[src/rtl/m68k_bus_pkg.sv]
// rtl/m68k_bus_pkg.sv - shared types and address decode for the 68000 bus-cycle controller
package m68k_bus_pkg;

    typedef enum logic [1:0] {
        REG_ROM,
        REG_RAM,
        REG_DEV,
        REG_UNMAPPED
    } region_e;

    typedef enum logic [2:0] {
        ST_IDLE,
        ST_WAIT,
        ST_STEP,
        ST_ACK,
        ST_VPA,
        ST_BERR
    } state_e;

    localparam logic [2:0] FC_IACK = 3'b111;

    // a_hi carries A19..A15; DEV takes priority over the wider UNMAPPED hole.
    function automatic region_e decode_region(input logic [4:0] a_hi);
        if (a_hi[4])
            return REG_RAM;
        else if (a_hi == 5'b01111)
            return REG_DEV;
        else if (a_hi[4:2] == 3'b011)
            return REG_UNMAPPED;
        else
            return REG_ROM;
    endfunction

endpackage

[src/rtl/m68k_bus_ctrl_btn_debounce.sv]
// rtl/m68k_bus_ctrl_btn_debounce.sv - step-button synchroniser, slow sampler and rise detector
// Ports:
//   clk_i    in  clock
//   reset_i  in  async active-high reset
//   btn_i    in  raw push button, active-high
//   rise_o   out one-clock pulse on each debounced press
module btn_debounce #(
    parameter int DEB_BITS = 15
) (
    input  logic clk_i,
    input  logic reset_i,
    input  logic btn_i,
    output logic rise_o
);

    logic [DEB_BITS-1:0] div_q;
    logic                btn_s1_q, btn_s2_q;
    logic                samp0_q, samp1_q;
    logic                level_q;
    logic                rise_q;
    logic                tick;
    logic                agree;

    assign tick  = &div_q;
    // The level only moves once two consecutive slow samples agree.
    assign agree = (samp0_q == samp1_q);

    always_ff @(posedge clk_i or posedge reset_i) begin
        if (reset_i) begin
            div_q    <= '0;
            btn_s1_q <= 1'b0;
            btn_s2_q <= 1'b0;
            samp0_q  <= 1'b0;
            samp1_q  <= 1'b0;
            level_q  <= 1'b0;
            rise_q   <= 1'b0;
        end else begin
            div_q    <= div_q + {{(DEB_BITS-1){1'b0}}, 1'b1};
            btn_s1_q <= btn_i;
            btn_s2_q <= btn_s1_q;
            if (tick) begin
                samp0_q <= btn_s2_q;
                samp1_q <= samp0_q;
            end
            if (agree)
                level_q <= samp0_q;
            rise_q <= agree & samp0_q & ~level_q;
        end
    end

    assign rise_o = rise_q;

endmodule

[src/rtl/m68k_bus_ctrl.sv]
// rtl/m68k_bus_ctrl.sv - 68000 bus-cycle controller: decode, wait states, VPA/BERR, single-step
// Ports:
//   clk_i, reset_i             clock, async active-high reset
//   addr_i[7:0]                A19..A12
//   as_n_i, ds_n_i             address/data strobes, active-low, asynchronous
//   rw_i, fc_i[2:0]            read/write, function code
//   step_mode_i, step_btn_i    single-step enable, raw step button
//   dtack_n_o, vpa_n_o, berr_n_o   registered cycle terminations, active-low
//   ceram_n_o, cerom_n_o, dev_sel_o  combinational chip selects
//   busy_o                     controller not idle
module m68k_bus_ctrl
    import m68k_bus_pkg::*;
#(
    parameter int ROM_WS   = 2,
    parameter int RAM_WS   = 0,
    parameter int DEV_WS   = 3,
    parameter int TIMEOUT  = 64,
    parameter int DEB_BITS = 15
) (
    input  logic       clk_i,
    input  logic       reset_i,
    input  logic [7:0] addr_i,
    input  logic       as_n_i,
    input  logic       ds_n_i,
    input  logic       rw_i,
    input  logic [2:0] fc_i,
    input  logic       step_mode_i,
    input  logic       step_btn_i,
    output logic       dtack_n_o,
    output logic       vpa_n_o,
    output logic       berr_n_o,
    output logic       ceram_n_o,
    output logic       cerom_n_o,
    output logic       dev_sel_o,
    output logic       busy_o
);

    localparam logic [15:0] TO_LAST = 16'(TIMEOUT - 1);

    state_e      state_q, state_d;
    logic [15:0] ws_q, ws_d;
    logic [15:0] to_q, to_d;
    logic        step_lat_q, step_lat_d;
    logic        as_s1_q, as_s2_q, as_prev_q;
    logic        dtack_n_q, vpa_n_q, berr_n_q, busy_q;
    logic        step_pulse;
    logic        iack;
    logic        as_fall;
    region_e     region;
    logic [15:0] ws_sel;

    // Data strobe, direction and A14..A12 play no part in cycle termination.
    logic unused_inputs;
    assign unused_inputs = ^{ds_n_i, rw_i, addr_i[2:0]};

    btn_debounce #(.DEB_BITS(DEB_BITS)) u_btn (
        .clk_i  (clk_i),
        .reset_i(reset_i),
        .btn_i  (step_btn_i),
        .rise_o (step_pulse)
    );

    assign iack    = (fc_i == FC_IACK);
    assign region  = decode_region(addr_i[7:3]);
    assign as_fall = as_prev_q & ~as_s2_q;

    always_comb begin
        ws_sel = 16'd0;
        case (region)
            REG_ROM: ws_sel = 16'(ROM_WS);
            REG_RAM: ws_sel = 16'(RAM_WS);
            REG_DEV: ws_sel = 16'(DEV_WS);
            default: ws_sel = 16'd0;
        endcase
    end

    // Chip selects follow the raw strobe so memory sees the cycle as early as possible.
    assign ceram_n_o = ~(~as_n_i & addr_i[7] & ~iack);
    assign cerom_n_o = ~((region == REG_ROM) & ~as_n_i & ~iack);
    assign dev_sel_o = (region == REG_DEV) & ~as_n_i & ~iack;

    always_comb begin
        state_d    = state_q;
        ws_d       = ws_q;
        to_d       = to_q;
        step_lat_d = step_lat_q;
        case (state_q)
            ST_IDLE: begin
                step_lat_d = step_mode_i;
                if (as_fall) begin
                    if (iack)
                        state_d = ST_VPA;
                    else if (region == REG_UNMAPPED)
                        state_d = ST_BERR;
                    else if (ws_sel == 16'd0)
                        // Zero wait states skip WAIT so DTACK lands one clock after sync.
                        state_d = step_mode_i ? ST_STEP : ST_ACK;
                    else begin
                        state_d = ST_WAIT;
                        ws_d    = ws_sel - 16'd1;
                        to_d    = 16'd0;
                    end
                end
            end
            ST_WAIT: begin
                if (as_s2_q)
                    state_d = ST_IDLE;
                else if (to_q == TO_LAST)
                    state_d = ST_BERR;
                else if (ws_q == 16'd0)
                    state_d = step_lat_q ? ST_STEP : ST_ACK;
                else begin
                    ws_d = ws_q - 16'd1;
                    to_d = to_q + 16'd1;
                end
            end
            ST_STEP: begin
                if (as_s2_q)
                    state_d = ST_IDLE;
                else if (step_pulse)
                    state_d = ST_ACK;
            end
            ST_ACK, ST_VPA, ST_BERR: begin
                if (as_s2_q)
                    state_d = ST_IDLE;
            end
            default: state_d = ST_IDLE;
        endcase
    end

    always_ff @(posedge clk_i or posedge reset_i) begin
        if (reset_i) begin
            state_q    <= ST_IDLE;
            ws_q       <= 16'd0;
            to_q       <= 16'd0;
            step_lat_q <= 1'b0;
            as_s1_q    <= 1'b1;
            as_s2_q    <= 1'b1;
            as_prev_q  <= 1'b1;
            dtack_n_q  <= 1'b1;
            vpa_n_q    <= 1'b1;
            berr_n_q   <= 1'b1;
            busy_q     <= 1'b0;
        end else begin
            state_q    <= state_d;
            ws_q       <= ws_d;
            to_q       <= to_d;
            step_lat_q <= step_lat_d;
            as_s1_q    <= as_n_i;
            as_s2_q    <= as_s1_q;
            as_prev_q  <= as_s2_q;
            dtack_n_q  <= (state_d != ST_ACK);
            vpa_n_q    <= (state_d != ST_VPA);
            berr_n_q   <= (state_d != ST_BERR);
            busy_q     <= (state_d != ST_IDLE);
        end
    end

    assign dtack_n_o = dtack_n_q;
    assign vpa_n_o   = vpa_n_q;
    assign berr_n_o  = berr_n_q;
    assign busy_o    = busy_q;

endmodule
[config.mk]
export PLATFORM = ihp-sg13g2
export DESIGN_NAME = m68k_bus_ctrl
export DESIGN_NICKNAME = d
export VERILOG_FILES = /design/src/rtl/m68k_bus_pkg.sv /design/src/rtl/m68k_bus_ctrl_btn_debounce.sv /design/src/rtl/m68k_bus_ctrl.sv
export SDC_FILE = /design/constraint.sdc
export NUM_CORES = 1
export LEC_CHECK = 0
export BUFFER_PORTS_ARGS = -buffer_cell sg13g2_buf_4
export CAP_MARGIN = 10
export CORE_MARGIN = 35
export CORE_UTILIZATION = 64
export DETAILED_ROUTE_END_ITERATION = 10
export PLACE_DENSITY = 0.87
export SKIP_CTS_REPAIR_TIMING = 1
export SYNTH_ARGS = -nofsm -noshare
export SYNTH_HDL_FRONTEND = slang
export SYNTH_SLANG_ARGS = --single-unit
[constraint.sdc]
create_clock -name clk_i -period 2.9 [get_ports clk_i]
set_input_delay 0.435 -clock clk_i [delete_from_list [all_inputs] [get_ports clk_i]]
set_output_delay 0.435 -clock clk_i [all_outputs]
set_load 0.01 [all_outputs]
[ihp-sg13g2_excerpts/config.mk]
# Some lines of ihp-sg13g2/config.mk
# The design's config.mk overrides what is set with ?=.
export DONT_USE_CELLS += \
sg13g2_lgcp_1 \
sg13g2_sighold \
sg13g2_slgcp_1 \
sg13g2_dfrbp_2
export IO_PLACER_V ?= Metal2
export IO_PLACER_H ?= Metal3
export MIN_ROUTING_LAYER    ?= Metal2
export MAX_ROUTING_LAYER    ?= Metal5
[ihp-sg13g2_excerpts/tech.lef]
# Some lines of ihp-sg13g2/lef/sg13g2_tech.lef
LAYER Metal1
  TYPE ROUTING ;
  DIRECTION HORIZONTAL ;
  PITCH 0.42 ;
  WIDTH 0.16 ;
END Metal1
LAYER Metal2
  TYPE ROUTING ;
  DIRECTION VERTICAL ;
  PITCH 0.48 ;
  WIDTH 0.20 ;
END Metal2
LAYER Metal3
  TYPE ROUTING ;
  DIRECTION HORIZONTAL ;
  PITCH 0.42 ;
  WIDTH 0.20 ;
END Metal3
LAYER Metal4
  TYPE ROUTING ;
  DIRECTION VERTICAL ;
  PITCH 0.48 ;
  WIDTH 0.20 ;
END Metal4
LAYER Metal5
  TYPE ROUTING ;
  DIRECTION HORIZONTAL ;
  PITCH 0.42 ;
  WIDTH 0.20 ;
END Metal5
# Some lines of ihp-sg13g2/lef/sg13g2_stdcell.lef
SITE CoreSite
  CLASS CORE ;
  SIZE 0.48 BY 3.78 ;
END CoreSite
[ihp-sg13g2_excerpts/setRC.tcl]
# Some lines of ihp-sg13g2/setRC.tcl
# Resistance in kohm and capacitance in pF, per um of wire. Final timing uses extracted values instead.
set_layer_rc -layer Metal2 -resistance 2.53519E-03 -capacitance 1.69121E-04
set_layer_rc -layer Metal3 -resistance 1.54329E-03 -capacitance 1.82832E-04
set_layer_rc -layer Metal4 -resistance 6.31424E-04 -capacitance 1.66454E-04
set_layer_rc -layer Metal5 -resistance 6.84051E-04 -capacitance 8.57431E-05
set_wire_rc -signal -resistance 2.07259E-03 -capacitance 1.73072E-04
set_wire_rc -clock -resistance 2.48603E-03 -capacitance 1.44812E-04
[ihp-sg13g2_excerpts/cells.lib]
/* An excerpt, not the whole library; the values are those that the flow read. It holds, for a
   selection of cell families, the type with the most instances after synthesis of the first run. It
   also covers part of the worst setup path after synthesis of the first run. Delay tables are given
   for some arcs of that path, cut to the rows and columns near its slews and loads. Everything else
   is left out. */
/* ihp-sg13g2/lib/sg13g2_stdcell_typ_1p20V_25C.lib */
library (sg13g2_stdcell_typ_1p20V_25C) {
  delay_model : table_lookup;
  capacitive_load_unit (1,pf);
  leakage_power_unit : "1pW";
  time_unit : "1ns";
  voltage_unit : "1V";
  nom_temperature : 25;
  nom_voltage : 1.2;
  operating_conditions (sg13g2_stdcell_typ_1p20V_25C) {
    process : 1;
    temperature : 25;
    voltage : 1.2;
  }
  lu_table_template (TIMING_DELAY_7x7ds1) {
    variable_1 : input_net_transition;
    variable_2 : total_output_net_capacitance;
  }
  cell (sg13g2_buf_1) {
    area : 7.2576;
    pin (X) {
      direction : "output";
      function : "A";
      timing () {
        related_pin : "A";
        timing_sense : positive_unate;
        timing_type : combinational;
        cell_rise (TIMING_DELAY_7x7ds1) {
          index_1 ("0.0186, 0.0966, 0.174, 0.3294");
          index_2 ("0.0234, 0.039");
          values ( \
            "0.115315, 0.158891", \
            "0.149228, 0.192875", \
            "0.170779, 0.214343", \
            "0.202704, 0.246186" \
          );
        }
      }
    }
    pin (A) {
      direction : "input";
      capacitance : 0.00226339;
    }
  }
  cell (sg13g2_dfrbpq_1) {
    area : 48.9888;
    cell_leakage_power : 510.516;
    pin (Q) {
      direction : "output";
      function : "IQ";
    }
    pin (CLK) {
      direction : "input";
      capacitance : 0.00276968;
    }
    pin (D) {
      direction : "input";
      capacitance : 0.00141962;
    }
    pin (RESET_B) {
      direction : "input";
      capacitance : 0.00508666;
    }
    ff (IQ,IQN) {
      clear : "RESET_B'";
      clocked_on : "CLK";
      next_state : "D";
    }
  }
  cell (sg13g2_inv_1) {
    area : 5.4432;
    cell_leakage_power : 63.0032;
    pin (Y) {
      direction : "output";
      function : "!(A)";
    }
    pin (A) {
      direction : "input";
      capacitance : 0.00286745;
    }
  }
  cell (sg13g2_mux2_1) {
    area : 18.144;
    pin (X) {
      direction : "output";
      function : "(!S*A0)+(S*A1)";
      timing () {
        related_pin : "A1";
        timing_sense : positive_unate;
        timing_type : combinational;
        cell_fall (TIMING_DELAY_7x7ds1) {
          index_1 ("0.0186, 0.0966");
          index_2 ("0.001, 0.0234");
          values ( \
            "0.0969935, 0.171768", \
            "0.128675, 0.204437" \
          );
        }
      }
    }
    pin (A0) {
      direction : "input";
      capacitance : 0.00278055;
    }
    pin (A1) {
      direction : "input";
      capacitance : 0.00288461;
    }
    pin (S) {
      direction : "input";
      capacitance : 0.00505031;
    }
  }
  cell (sg13g2_nand2_1) {
    area : 7.2576;
    cell_leakage_power : 81.2456;
    pin (Y) {
      direction : "output";
      function : "!(A*B)";
    }
    pin (A) {
      direction : "input";
      capacitance : 0.00288593;
    }
    pin (B) {
      direction : "input";
      capacitance : 0.00297812;
    }
  }
  cell (sg13g2_nand3_1) {
    area : 9.072;
    pin (Y) {
      direction : "output";
      function : "!(A*B*C)";
      timing () {
        related_pin : "C";
        timing_sense : negative_unate;
        timing_type : combinational;
        cell_rise (TIMING_DELAY_7x7ds1) {
          index_1 ("0.0186, 0.0966");
          index_2 ("0.001, 0.0234, 0.039");
          values ( \
            "0.0313866, 0.0958941, 0.139441", \
            "0.0617536, 0.139592, 0.184045" \
          );
        }
      }
    }
    pin (A) {
      direction : "input";
      capacitance : 0.00287977;
    }
    pin (B) {
      direction : "input";
      capacitance : 0.00300949;
    }
    pin (C) {
      direction : "input";
      capacitance : 0.00297917;
    }
  }
  cell (sg13g2_nand4_1) {
    area : 10.8864;
    pin (Y) {
      direction : "output";
      function : "!(A*B*C*D)";
      timing () {
        related_pin : "C";
        timing_sense : negative_unate;
        timing_type : combinational;
        cell_fall (TIMING_DELAY_7x7ds1) {
          index_1 ("0.0186, 0.0966");
          index_2 ("0.001, 0.0234, 0.039");
          values ( \
            "0.0791897, 0.257114, 0.379621", \
            "0.10484, 0.287102, 0.410026" \
          );
        }
      }
    }
    pin (A) {
      direction : "input";
      capacitance : 0.00287103;
    }
    pin (B) {
      direction : "input";
      capacitance : 0.00301034;
    }
    pin (C) {
      direction : "input";
      capacitance : 0.00302907;
    }
    pin (D) {
      direction : "input";
      capacitance : 0.00299934;
    }
  }
  cell (sg13g2_nor2_1) {
    area : 7.2576;
    cell_leakage_power : 82.9235;
    pin (Y) {
      direction : "output";
      function : "!(A+B)";
      timing () {
        related_pin : "A";
        timing_sense : negative_unate;
        timing_type : combinational;
        cell_rise (TIMING_DELAY_7x7ds1) {
          index_1 ("0.0966, 0.174, 0.3294, 0.6408");
          index_2 ("0.001, 0.0234, 0.039");
          values ( \
            "0.0656106, 0.20404, 0.294121", \
            "0.078468, 0.231196, 0.322426", \
            "0.0942048, 0.278964, 0.376611", \
            "0.113173, 0.354733, 0.468592" \
          );
        }
      }
    }
    pin (A) {
      direction : "input";
      capacitance : 0.00304068;
    }
    pin (B) {
      direction : "input";
      capacitance : 0.00291906;
    }
  }
  cell (sg13g2_o21ai_1) {
    area : 9.072;
    cell_leakage_power : 126.64;
    pin (Y) {
      direction : "output";
      function : "!((A1+A2)*B1)";
      timing () {
        related_pin : "A2";
        timing_sense : negative_unate;
        timing_type : combinational;
        cell_fall (TIMING_DELAY_7x7ds1) {
          index_1 ("0.0966, 0.174, 0.3294");
          index_2 ("0.001, 0.0234, 0.039");
          values ( \
            "0.0625656, 0.168741, 0.233757", \
            "0.0752713, 0.197652, 0.26575", \
            "0.0903018, 0.244209, 0.320506" \
          );
        }
      }
    }
    pin (A1) {
      direction : "input";
      capacitance : 0.00337155;
    }
    pin (A2) {
      direction : "input";
      capacitance : 0.0033406;
    }
    pin (B1) {
      direction : "input";
      capacitance : 0.00320963;
    }
  }
}
* Cells and area after synthesis of the first run, for the excerpt's cell types
** Instances and area
- dfrbpq_1 :: number 64, area 3135.3 um^2
- inv_1 :: number 33, area 179.6 um^2
- nor2_1 :: number 29, area 210.5 um^2
- nand2_1 :: number 25, area 181.4 um^2
- o21ai_1 :: number 20, area 181.4 um^2
- nand3_1 :: number 16, area 145.2 um^2
- mux2_1 :: number 14, area 254.0 um^2
- buf_1 :: number 10, area 72.6 um^2
- nand4_1 :: number 9, area 98.0 um^2
- types not in the excerpt (23) :: number 114, area 1309.8 um^2
- all cells :: number 334, area 5767.8 um^2

* Worst setup path after synthesis of the first run, arc by arc
No wires, ideal clock.
** Launch
- Kind :: input-to-reg
- Arrival at the input port :: 0.4350 ns
** Arcs
- nand3_1 :: timing arc C -> Y, edges fall -> rise, input transition 0.0000 ns, load 0.0087 pF, cell delay 0.0453 ns, arrival at the output 0.4803 ns
- nand4_1 :: timing arc C -> Y, edges rise -> fall, input transition 0.0517 ns, load 0.0176 pF, cell delay 0.2234 ns, arrival at the output 0.7036 ns
- nor2_1 :: timing arc A -> Y, edges fall -> rise, input transition 0.2282 ns, load 0.0104 pF, cell delay 0.1526 ns, arrival at the output 0.8563 ns
- buf_1 :: timing arc A -> X, edges rise -> rise, input transition 0.1243 ns, load 0.0326 pF, cell delay 0.1827 ns, arrival at the output 1.0390 ns
- o21ai_1 :: timing arc A2 -> Y, edges rise -> fall, input transition 0.1413 ns, load 0.0028 pF, cell delay 0.0794 ns, arrival at the output 1.1184 ns
- mux2_1 :: timing arc A1 -> X, edges fall -> fall, input transition 0.0502 ns, load 0.0014 pF, cell delay 0.1112 ns, arrival at the output 1.2296 ns
** End of the path
- Arrival time :: 1.2296 ns
- Required time :: 2.7779 ns
- Path slack :: 1.5483 ns

==> impl_metrics.ini, run 1 <==
[timing]
maxSlewHeadroom_pct = 81.0
hold_violations = 0
fin_skew_ns = 0.00271
clock.fmax_mhz = 530
setup_tns_ns = 0
min_period_ns = 1.89
worst_slew_pin_slew_ns = 0.476
finalCritPeriodShare_pct = 65.1
postLayoutSetupSlackWorst_ns = 1.01
report.final.slew_viol_count = 0
rsz0062_at_grt = false
setup_viol = 0
drv_fanout = 1

[die]
io_pins = 25
initial_utilization_pct = 67.2
die_area_um2 = 27200
die_x_um = 165
die_h_um = 165
taps = 0
core-area_um2 = 8580
placementRows = 24

[synthesis]
yosysUniqueCellTypes = 32
ys_seq_area_share_pct = 54.4
yosysWarnings = 1
synth-seq-cells = 64
netlist_area_um2 = 5770
synth_largest_area_cell = dfrbpq_1
syn_nets = 352
synth_top_area_share_pct = 54.4
synth-main-ff-cell = dfrbpq_1
netlist_instances = 334
netlist_top_cells_area = dfrbpq_1 (54%), mux2_1 (4.4%), xnor2_1 (3.8%)
avgSynthCellArea_um2 = 17.3

[clock_network]
insertion_delay_ns = 0.32
clkSlewWorstSetupHoldPaths_ns = 0.03
clock-root-buffer = buf_4
cts_tree = done
clockBufferDepth = 2
h-tree-depth = 4
cts_buffers = 17
clock_sinks = 64

[placed_design]
dp_slack_ns = 1.06
io_buffers = 19
gp_congestion = 0.514
dp_hpwl_um = 6580

[setup_path]
rr_endpoint = ws_q[10]
crit_path_end_kind = flop
start_kind = flop
cp.required_ns = 3.09
reg2reg_from = to_q[0]
startpoint = to_q[0]
worstSetupPathType = reg2reg
crit_end = ws_q[10]
cp_max_fo = 8
r2r_slack_ns = 1.01
worstRegToRegCells = 7
cp.arrival_ns = 2.07

[layout]
nets = 400
mostFrequentLayoutCell = dfrbpq_1
fillers = 368
diodes = 0
layout_common_cells = dfrbpq_1 (64), inv_1 (33), nor2_1 (29)
drive_above_1_share_pct = 11.1
areaGrowthSynthToFinish_pct = 12.7

[routing]
first_iter_violations = 189
vias_per_cell = 6.50
route.metal3.wl_um = 3850
firstDrtPassIters = 4
antenna_left = 0
num_vias = 2469
wl_um = 9110
wl_metal2_um = 4760
drc_errors = 0
dr_wl_metal4_um = 503
wl_per_cell_um = 24.0

[global_routing]
overflow = 0
grt_max_degree = 17
grt_use_total_pct = 4.82
grt_antenna_before_repair = 0
grt_pass1_vias = 2499
grt_pass1_wl_um = 15000

[power_and_ir_drop]
netSwitchingPower_uw = 566
p_per_area_nw_per_um2 = 400
swShare_pct = 21.8
power.ir.vdd_worst_mv = 2.34
pwr-share-seq_pct = 57.8
power.total_uw = 2600
clkPwrFrac_pct = 24.5
p_comb_share_pct = 17.6
leakage_uw = 0.171
p_int_uw = 2030

[outcome]
violations = fanout limit
status = finished with violations

[hold_path]
hold_class = reg2reg

[flow_run]
cap_violations = 0
final cells by class:
class	instances	area, µm²	share of cell area, %
multi-input cells	226	2370	36.4
repair buffers	40	428	6.59
inverters	33	180	2.76
flip-flops and latches	64	3140	48.2
clock buffers	17	392	6.03
power groups by stage:
stage	clock network, µW	logic [µW]	registers [µW]
after detailed placement	0	451	1510
final	638	457	1500
after global placement	0	434	1500
after floorplan	0	360	1490
after global routing	687	511	1520
after CTS	651	456	1500
state kept, by name (all words and copies together) (netlist names), 3 cells and up:
register	count
to_q	16
ws_q	16
u_btn.div_q	15
state_q	3
cells in the mapped netlist (7+ instances only):
master / instances
a21o_1: 9
a21oi_1: 13
and2_1: 16
buf_1: 10
dfrbpq_1: 64
inv_1: 33
mux2_1: 14
nand2_1: 25
nand2b_1: 7
nand3_1: 16
nand4_1: 9
nor2_1: 29
nor4_1: 12
o21ai_1: 20
xnor2_1: 15
layer usage:
metal	up-vias	track usage, %	share of wire (%)
Metal2	1099	12.2	52
Metal1	1287	-	-
Metal4	0	0.0499	5.5
Metal3	83	7.53	42
Metal5	-	0	0
kinds of logic (layout without fill, tap and decap cells):
kind of cell | after synthesis | count (layout) | synth area share [%]
simple gates | 143 | 143 | 23.0
flops | 64 | 64 | 54.4
compound gates | 51 | 51 | 9.06
buf+inv | 44 | 90 | 4.62
xor+xnor | 18 | 18 | 4.53
mux | 14 | 14 | 4.40
worst max-delay path: stages, from the launching register on:
cell	delay (ns)
dfrbpq_1	0.21
nand2_1	0.11
nor4_1	0.42
a221oi_1	0.35
buf_1	0.19
nand2b_1	0.16
buf_1	0.19
o21ai_1	0.12
worst min-delay path by stage:
stage,start,endpoint,depth (start not counted)
after floorplan,as_s1_q,as_s2_q,0
after global placement,u_btn.btn_s1_q,u_btn.btn_s2_q,0
after detailed placement,u_btn.btn_s1_q,u_btn.btn_s2_q,0
after CTS,step_btn_i,u_btn.btn_s1_q,1
after global routing,step_btn_i,u_btn.btn_s1_q,1
final,u_btn.btn_s1_q,u_btn.btn_s2_q,0
stage by stage:
| stage | hold slack (ns) | cell area [µm²] | utilization (%) | std cells |
|---|---|---|---|---|
| global placement | 0.186 | 6110 | 71.2 | 363 |
| finish | 0.197 | 6500 | 75.8 | 380 |
| floorplan | 0.184 | 5770 | - | 334 |
| detailed placement | 0.186 | 6110 | 71.2 | 363 |
| global route | 0.157 | 6500 | 75.8 | 380 |
| CTS | 0.177 | 6500 | 75.8 | 380 |
(Power assumes the default switching activity.)
==> inputs of run 2 (changes only) <==
--- a/config.mk
+++ b/config.mk
@@ -5,12 +5,13 @@
 export SDC_FILE = /design/constraint.sdc
 export NUM_CORES = 1
 export LEC_CHECK = 0
+export ABC_AREA = 1
 export BUFFER_PORTS_ARGS = -buffer_cell sg13g2_buf_4
 export CAP_MARGIN = 10
 export CORE_MARGIN = 35
-export CORE_UTILIZATION = 64
+export CORE_UTILIZATION = 53
 export DETAILED_ROUTE_END_ITERATION = 10
-export PLACE_DENSITY = 0.87
+export PLACE_DENSITY = 0.77
 export SKIP_CTS_REPAIR_TIMING = 1
 export SYNTH_ARGS = -nofsm -noshare
 export SYNTH_HDL_FRONTEND = slang
==> constraint.sdc (replaced) <==
create_clock -name clk_i -period 1.7 [get_ports clk_i]
set_input_delay 0.255 -clock clk_i [delete_from_list [all_inputs] [get_ports clk_i]]
set_output_delay 0.255 -clock clk_i [all_outputs]
set_load 0.01 [all_outputs]
==> run 2 against run 1 <==
Against the previous run: the run ends with fanout limit, setup timing unresolved; utilization shrank 5.8 points; worst setup slack lost 1.0 ns; maximum frequency increased by 11%; clock power rose by 72%.
==> impl_metrics.ini, run 2 <==
[outcome]
status = finished with violations
violations = fanout limit, setup timing

[die]
core-area_um2 = 10100
die_area_um2 = 29900
taps = 0
die_x_um = 173
placementRows = 26
io_pins = 25
die_h_um = 173
initial_utilization_pct = 55.5

[layout]
drive_above_1_share_pct = 26.6
finalInstanceArea_um2 = 7070
layout_common_cells = dfrbpq_1 (60), inv_1 (49), buf_1 (45)
areaGrowthSynthToFinish_pct = 26.1
mostFrequentLayoutCell = dfrbpq_1
reg_top3 = to_q: 16 flops, ws_q: 16 flops, u_btn.div_q: 15 flops
nets = 456
fin_util_pct = 70.0
diodes = 0

[timing]
rsz0062_at_grt = true
fin_skew_ns = 0.00266
min_period_ns = 1.70
worst_slew_pin_slew_ns = 0.221
finalCritPeriodShare_pct = 100
whs_ns = 0.0924
report.final.slew_viol_count = 0
hold_violations = 0
postLayoutSetupSlackWorst_ns = -0.000200
clock.fmax_mhz = 588
drv_fanout = 1
setup_viol = 1
maxSlewHeadroom_pct = 91.2

[routing]
drc_errors = 0
wl_per_cell_um = 21.1
first_iter_violations = 102
firstDrtPassIters = 4
vias_per_cell = 5.70
wl_um = 9200
antenna_left = 0
num_vias = 2486

[synthesis]
synthTopCellsByCount = dfrbpq_1 (64), inv_1 (51), nor2_1 (41)
yosysUniqueCellTypes = 28
synth_top_area_share_pct = 55.9
ys_seq_area_share_pct = 55.9
netlist_area_um2 = 5600
synth-seq-cells = 64
avgSynthCellArea_um2 = 16.1
netlist_top_cells_area = dfrbpq_1 (56%), a21oi_1 (6.2%), nor2_1 (5.3%)
synth-main-ff-cell = dfrbpq_1
synth_largest_area_cell = dfrbpq_1
yosysMostFrequentCell = dfrbpq_1
syn_nets = 366
netlist_instances = 348
yosysWarnings = 1

[clock_network]
cts_buffers = 17
clock-root-buffer = buf_4
clock_sinks = 64
clockBufferDepth = 2
cts_tree = done
insertion_delay_ns = 0.33
clkSlewWorstSetupHoldPaths_ns = 0.03
h-tree-depth = 4

[setup_path]
rr_endpoint = ws_q[15]
reg2reg_from = ws_q[0]
crit_family = simple AND/OR/NAND/NOR gates
critPathSlowestCell = dfrbpq_2
cp.buffers_inverters = 4
max_stage_delay_ns = 0.19
start_kind = flop
crit_end = ws_q[15]
startpoint = ws_q[0]
worstSetupPathType = reg2reg
cp.arrival_ns = 1.91
cp.depth = 16
path_cells = nor2_2 -> nand4_1 -> buf_2 -> nor3_2 -> nand3_1 -> nor3_2 -> nand3_1 -> nor3_2 -> nand2_2 -> nand2_2 -> nand2_2 -> buf_8 -> inv_8 -> buf_16 -> nor2_2 -> a21oi_2
cp.required_ns = 1.91
worstRegToRegCells = 16
crit_path_end_kind = flop
cp_max_fo = 7
r2r_slack_ns = -0.0002

[power_and_ir_drop]
clkPwrFrac_pct = 26.6
p_int_uw = 3340
p_comb_share_pct = 14.2
leakage_uw = 0.245
swShare_pct = 19.4
p_per_area_nw_per_um2 = 587
pwr-share-seq_pct = 59.3
netSwitchingPower_uw = 806
power.ir.vdd_worst_mv = 6.75

[global_routing]
grt_pass1_vias = 2370
grt_antenna_before_repair = 0
grt_use_total_pct = 3.87
grt_pass1_wl_um = 13600
grt_max_degree = 17
overflow = 0

[placed_design]
dp_slack_ns = -0.0512
gp_congestion = 0.475
dp_hpwl_um = 6290
place_area_um2 = 6200
io_buffers = 19

[flow_run]
cap_violations = 0

[hold_path]
hold_class = in2reg
hp-start = as_n_i
-- run 2: kinds of logic after synthesis --
kind of cell / share of synthesized area, %
AO/OA/AOI/OAI: 10.9
XOR/XNOR: 4.14
buffers and inverters: 7.70
flip-flops: 55.9
AND/OR/NAND/NOR: 21.3
-- run 2: area by class of cell --
type / count / area, µm²
Multi-Input combinational cell: 224 / 2260
Sequential cell: 64 / 3140
Timing Repair Buffer: 79 / 976
Clock buffer: 17 / 392
Fill cell: 450 / 3030
Inverter: 52 / 299
-- run 2: routing by layer --
layer   up-vias  GRT usage, %  wire length [µm]  part of all wire, %
Metal1     1351             -                 -                    -
Metal2     1073          10.4              5440                   59
Metal3       62          5.58              3370                   37
Metal4        0        0.0576               393                  4.3
Metal5        -             0                 0                    0
-- run 2: stage by stage --
step                 TNS (ns)  instances  power, µW
floorplan               -5.36        348       2770
global placement            0        412       2900
detailed placement     -0.225        412       2930
CTS                    -0.432        429       4040
global route            -4.15        436       4310
finish              -0.000200        436       4150
-- run 2: how the worst min path moves through the flow --
stage / endpoint / slack, ns / cells after the start
2_1_floorplan: as_s2_q / 0.18 / 0
3_3_place_gp: as_s2_q / 0.18 / 0
3_5_place_dp: as_s2_q / 0.19 / 0
4_1_cts: u_btn.btn_s1_q / -0.003 / 1
5_1_grt: as_s1_q / 0.07 / 2
6_report: as_s1_q / 0.09 / 2
-- run 2: power by group through the flow --
stage                     clock, µW  sequential [µW]  combinational [µW]
final                          1100             2460                 588
after global routing           1180             2480                 652
after CTS                      1120             2430                 483
after detailed placement          0             2450                 481
after global placement            0             2440                 462
after floorplan                   0             2440                 336
==> inputs of run 3 (changes only) <==
--- a/config.mk
+++ b/config.mk
@@ -8,11 +8,13 @@
 export ABC_AREA = 1
 export BUFFER_PORTS_ARGS = -buffer_cell sg13g2_buf_4
 export CAP_MARGIN = 10
+export CORE_ASPECT_RATIO = 1.2
 export CORE_MARGIN = 35
 export CORE_UTILIZATION = 53
 export DETAILED_ROUTE_END_ITERATION = 10
 export PLACE_DENSITY = 0.77
 export SKIP_CTS_REPAIR_TIMING = 1
+export SLEW_MARGIN = 10
 export SYNTH_ARGS = -nofsm -noshare
 export SYNTH_HDL_FRONTEND = slang
 export SYNTH_SLANG_ARGS = --single-unit
==> run 3 against run 2 <==
Against the previous run: the flow still finishes with violations (fanout limit, setup timing); clock power hardly changed; non-clock buffer count grew 15; largest power group unchanged; routed wire length is 0.93% higher; final cell count is 3.4% higher; highest routed layer unchanged; combinational power fell by 4.6%.
==> impl_metrics.ini, run 3 (synthesis results as in run 2) <==
[outcome]
status = finished with violations
violations = fanout limit, setup timing

[timing]
maxSlewHeadroom_pct = 91.1
worst_slew_pin_slew_ns = 0.223
finalCritPeriodShare_pct = 105
setup_tns_ns = -0.673
setup_viol = 29
hold_violations = 0
postLayoutSetupSlackWorst_ns = -0.0827
clock.fmax_mhz = 561
fin_skew_ns = 0.00759
min_period_ns = 1.78
report.final.slew_viol_count = 0
rsz0062_at_grt = true
whs_ns = 0.0761
drv_fanout = 1

[layout]
diodes = 0
stdcell_count = 451
finalInstanceArea_um2 = 7000
nets = 471
multi_input_area_um2 = 2190
layout_common_cells = dfrbpq_1 (61), buf_1 (61), inv_1 (48)
drive_above_1_share_pct = 22.4
fillers = 477
areaGrowthSynthToFinish_pct = 24.9
final-seq-area_um2 = 3140
reg_top3 = to_q: 16 flops, ws_q: 16 flops, u_btn.div_q: 15 flops

[placed_design]
dp_hpwl_um = 6700
gp_congestion = 0.522
dp.cells = 419
io_buffers = 19
place_area_um2 = 6260

[die]
die_h_um = 183
core-area_um2 = 10300
io_pins = 25
die_x_um = 164
placementRows = 29
taps = 0
die_area_um2 = 29900
initial_utilization_pct = 54.6

[setup_path]
worstSetupPathType = reg2reg
r2r_slack_ns = -0.08
cp_max_fo = 4
start_kind = flop
cp.arrival_ns = 1.99
crit_path_end_kind = flop
rr_endpoint = dtack_n_o
cp.required_ns = 1.91
worstRegToRegCells = 13
reg2reg_from = ws_q[0]

[routing]
wl_um = 9290
drc_errors = 0
first_iter_violations = 110
antenna_left = 0
vias_per_cell = 5.73
wl_metal2_um = 5160
num_vias = 2582
wl_per_cell_um = 20.6
dr_wl_metal4_um = 268
firstDrtPassIters = 4
route.metal3.wl_um = 3860

[global_routing]
top_usage_layer = Metal2
grt_antenna_before_repair = 0
grt_max_degree = 17
metal2_usage_pct = 10.4
grtUsagemetal4_pct = 0
grt_use_total_pct = 4.25
metal3_usage_pct = 6.95
grt_pass1_vias = 2519
grt_pass1_wl_um = 14700
overflow = 0

[power_and_ir_drop]
pwr-share-seq_pct = 59.4
power.total_uw = 4110
netSwitchingPower_uw = 795
power.ir.vdd_worst_mv = 4.62
p_int_uw = 3320
leakage_uw = 0.252
p_comb_share_pct = 13.7
swShare_pct = 19.3
clkPwrFrac_pct = 26.9
p_per_area_nw_per_um2 = 587

[clock_network]
clockBufferDepth = 2
cts_tree = done
h-tree-depth = 4
cts_buffers = 17
clkSlewWorstSetupHoldPaths_ns = 0.03
clock-root-buffer = buf_4
clock_sinks = 64
insertion_delay_ns = 0.33

[hold_path]
hold_class = in2reg
hp-start = as_n_i
hold_end = as_s1_q
hold_path_depth = 2

[flow_run]
cap_violations = 0
## run 3: worst max-delay path, cell delays in order (launching register included)
cell and delay, ns:
dfrbpq_2 0.18, nor2_2 0.06, nand4_1 0.16, nor3_2 0.12, nand3_1 0.13, nor3_2 0.10, nand3_1 0.17, nor3_2 0.13
nand2_2 0.12, nand2_2 0.05, nand3_1 0.14, a21oi_2 0.14, buf_1 0.12, nor2_2 0.04
## run 3: per-stage QoR
stage,setup slack [ns],util (%)
after detailed placement,-0.0587,61.0
after global routing,-0.255,68.2
after CTS,-0.0776,64.8
final,-0.0827,68.2
after global placement,-0.00317,61.0
after floorplan,-0.192,-
## run 3: how the worst max path moves through the flow
| stage | from | end | depth (start not counted) |
|---|---|---|---|
| 2_1_floorplan | ws_q[0] | to_q[7] | 15 |
| 5_1_grt | ws_q[1] | dtack_n_o | 13 |
| 4_1_cts | ws_q[4] | ws_q[2] | 15 |
| 6_report | ws_q[0] | dtack_n_o | 13 |
| 3_3_place_gp | ws_q[0] | ws_q[4] | 15 |
| 3_5_place_dp | ws_q[0] | ws_q[2] | 15 |
## run 3: layout make-up
| class | instances | share of cell area [%] |
|---|---|---|
| clock buffer | 17 | 5.60 |
| sequential | 64 | 44.9 |
| multi-input combinational | 224 | 31.3 |
| timing repair buffer | 94 | 13.9 |
| inverter | 52 | 4.30 |
## run 3: power by group through the flow
| stage | logic (µW) | registers, µW | clock network (µW) |
|---|---|---|---|
| 6_report | 561 | 2440 | 1110 |
| 5_1_grt | 625 | 2460 | 1190 |
| 4_1_cts | 500 | 2430 | 1130 |
| 3_5_place_dp | 497 | 2440 | 0 |
| 3_3_place_gp | 473 | 2440 | 0 |
| 2_1_floorplan | 336 | 2440 | 0 |
## run 3: metal layers
metal / vias up / share of wire (%)
Metal3: 62 / 42
Metal1: 1386 / -
Metal4: 0 / 2.9
Metal2: 1134 / 56
Metal5: - / 0
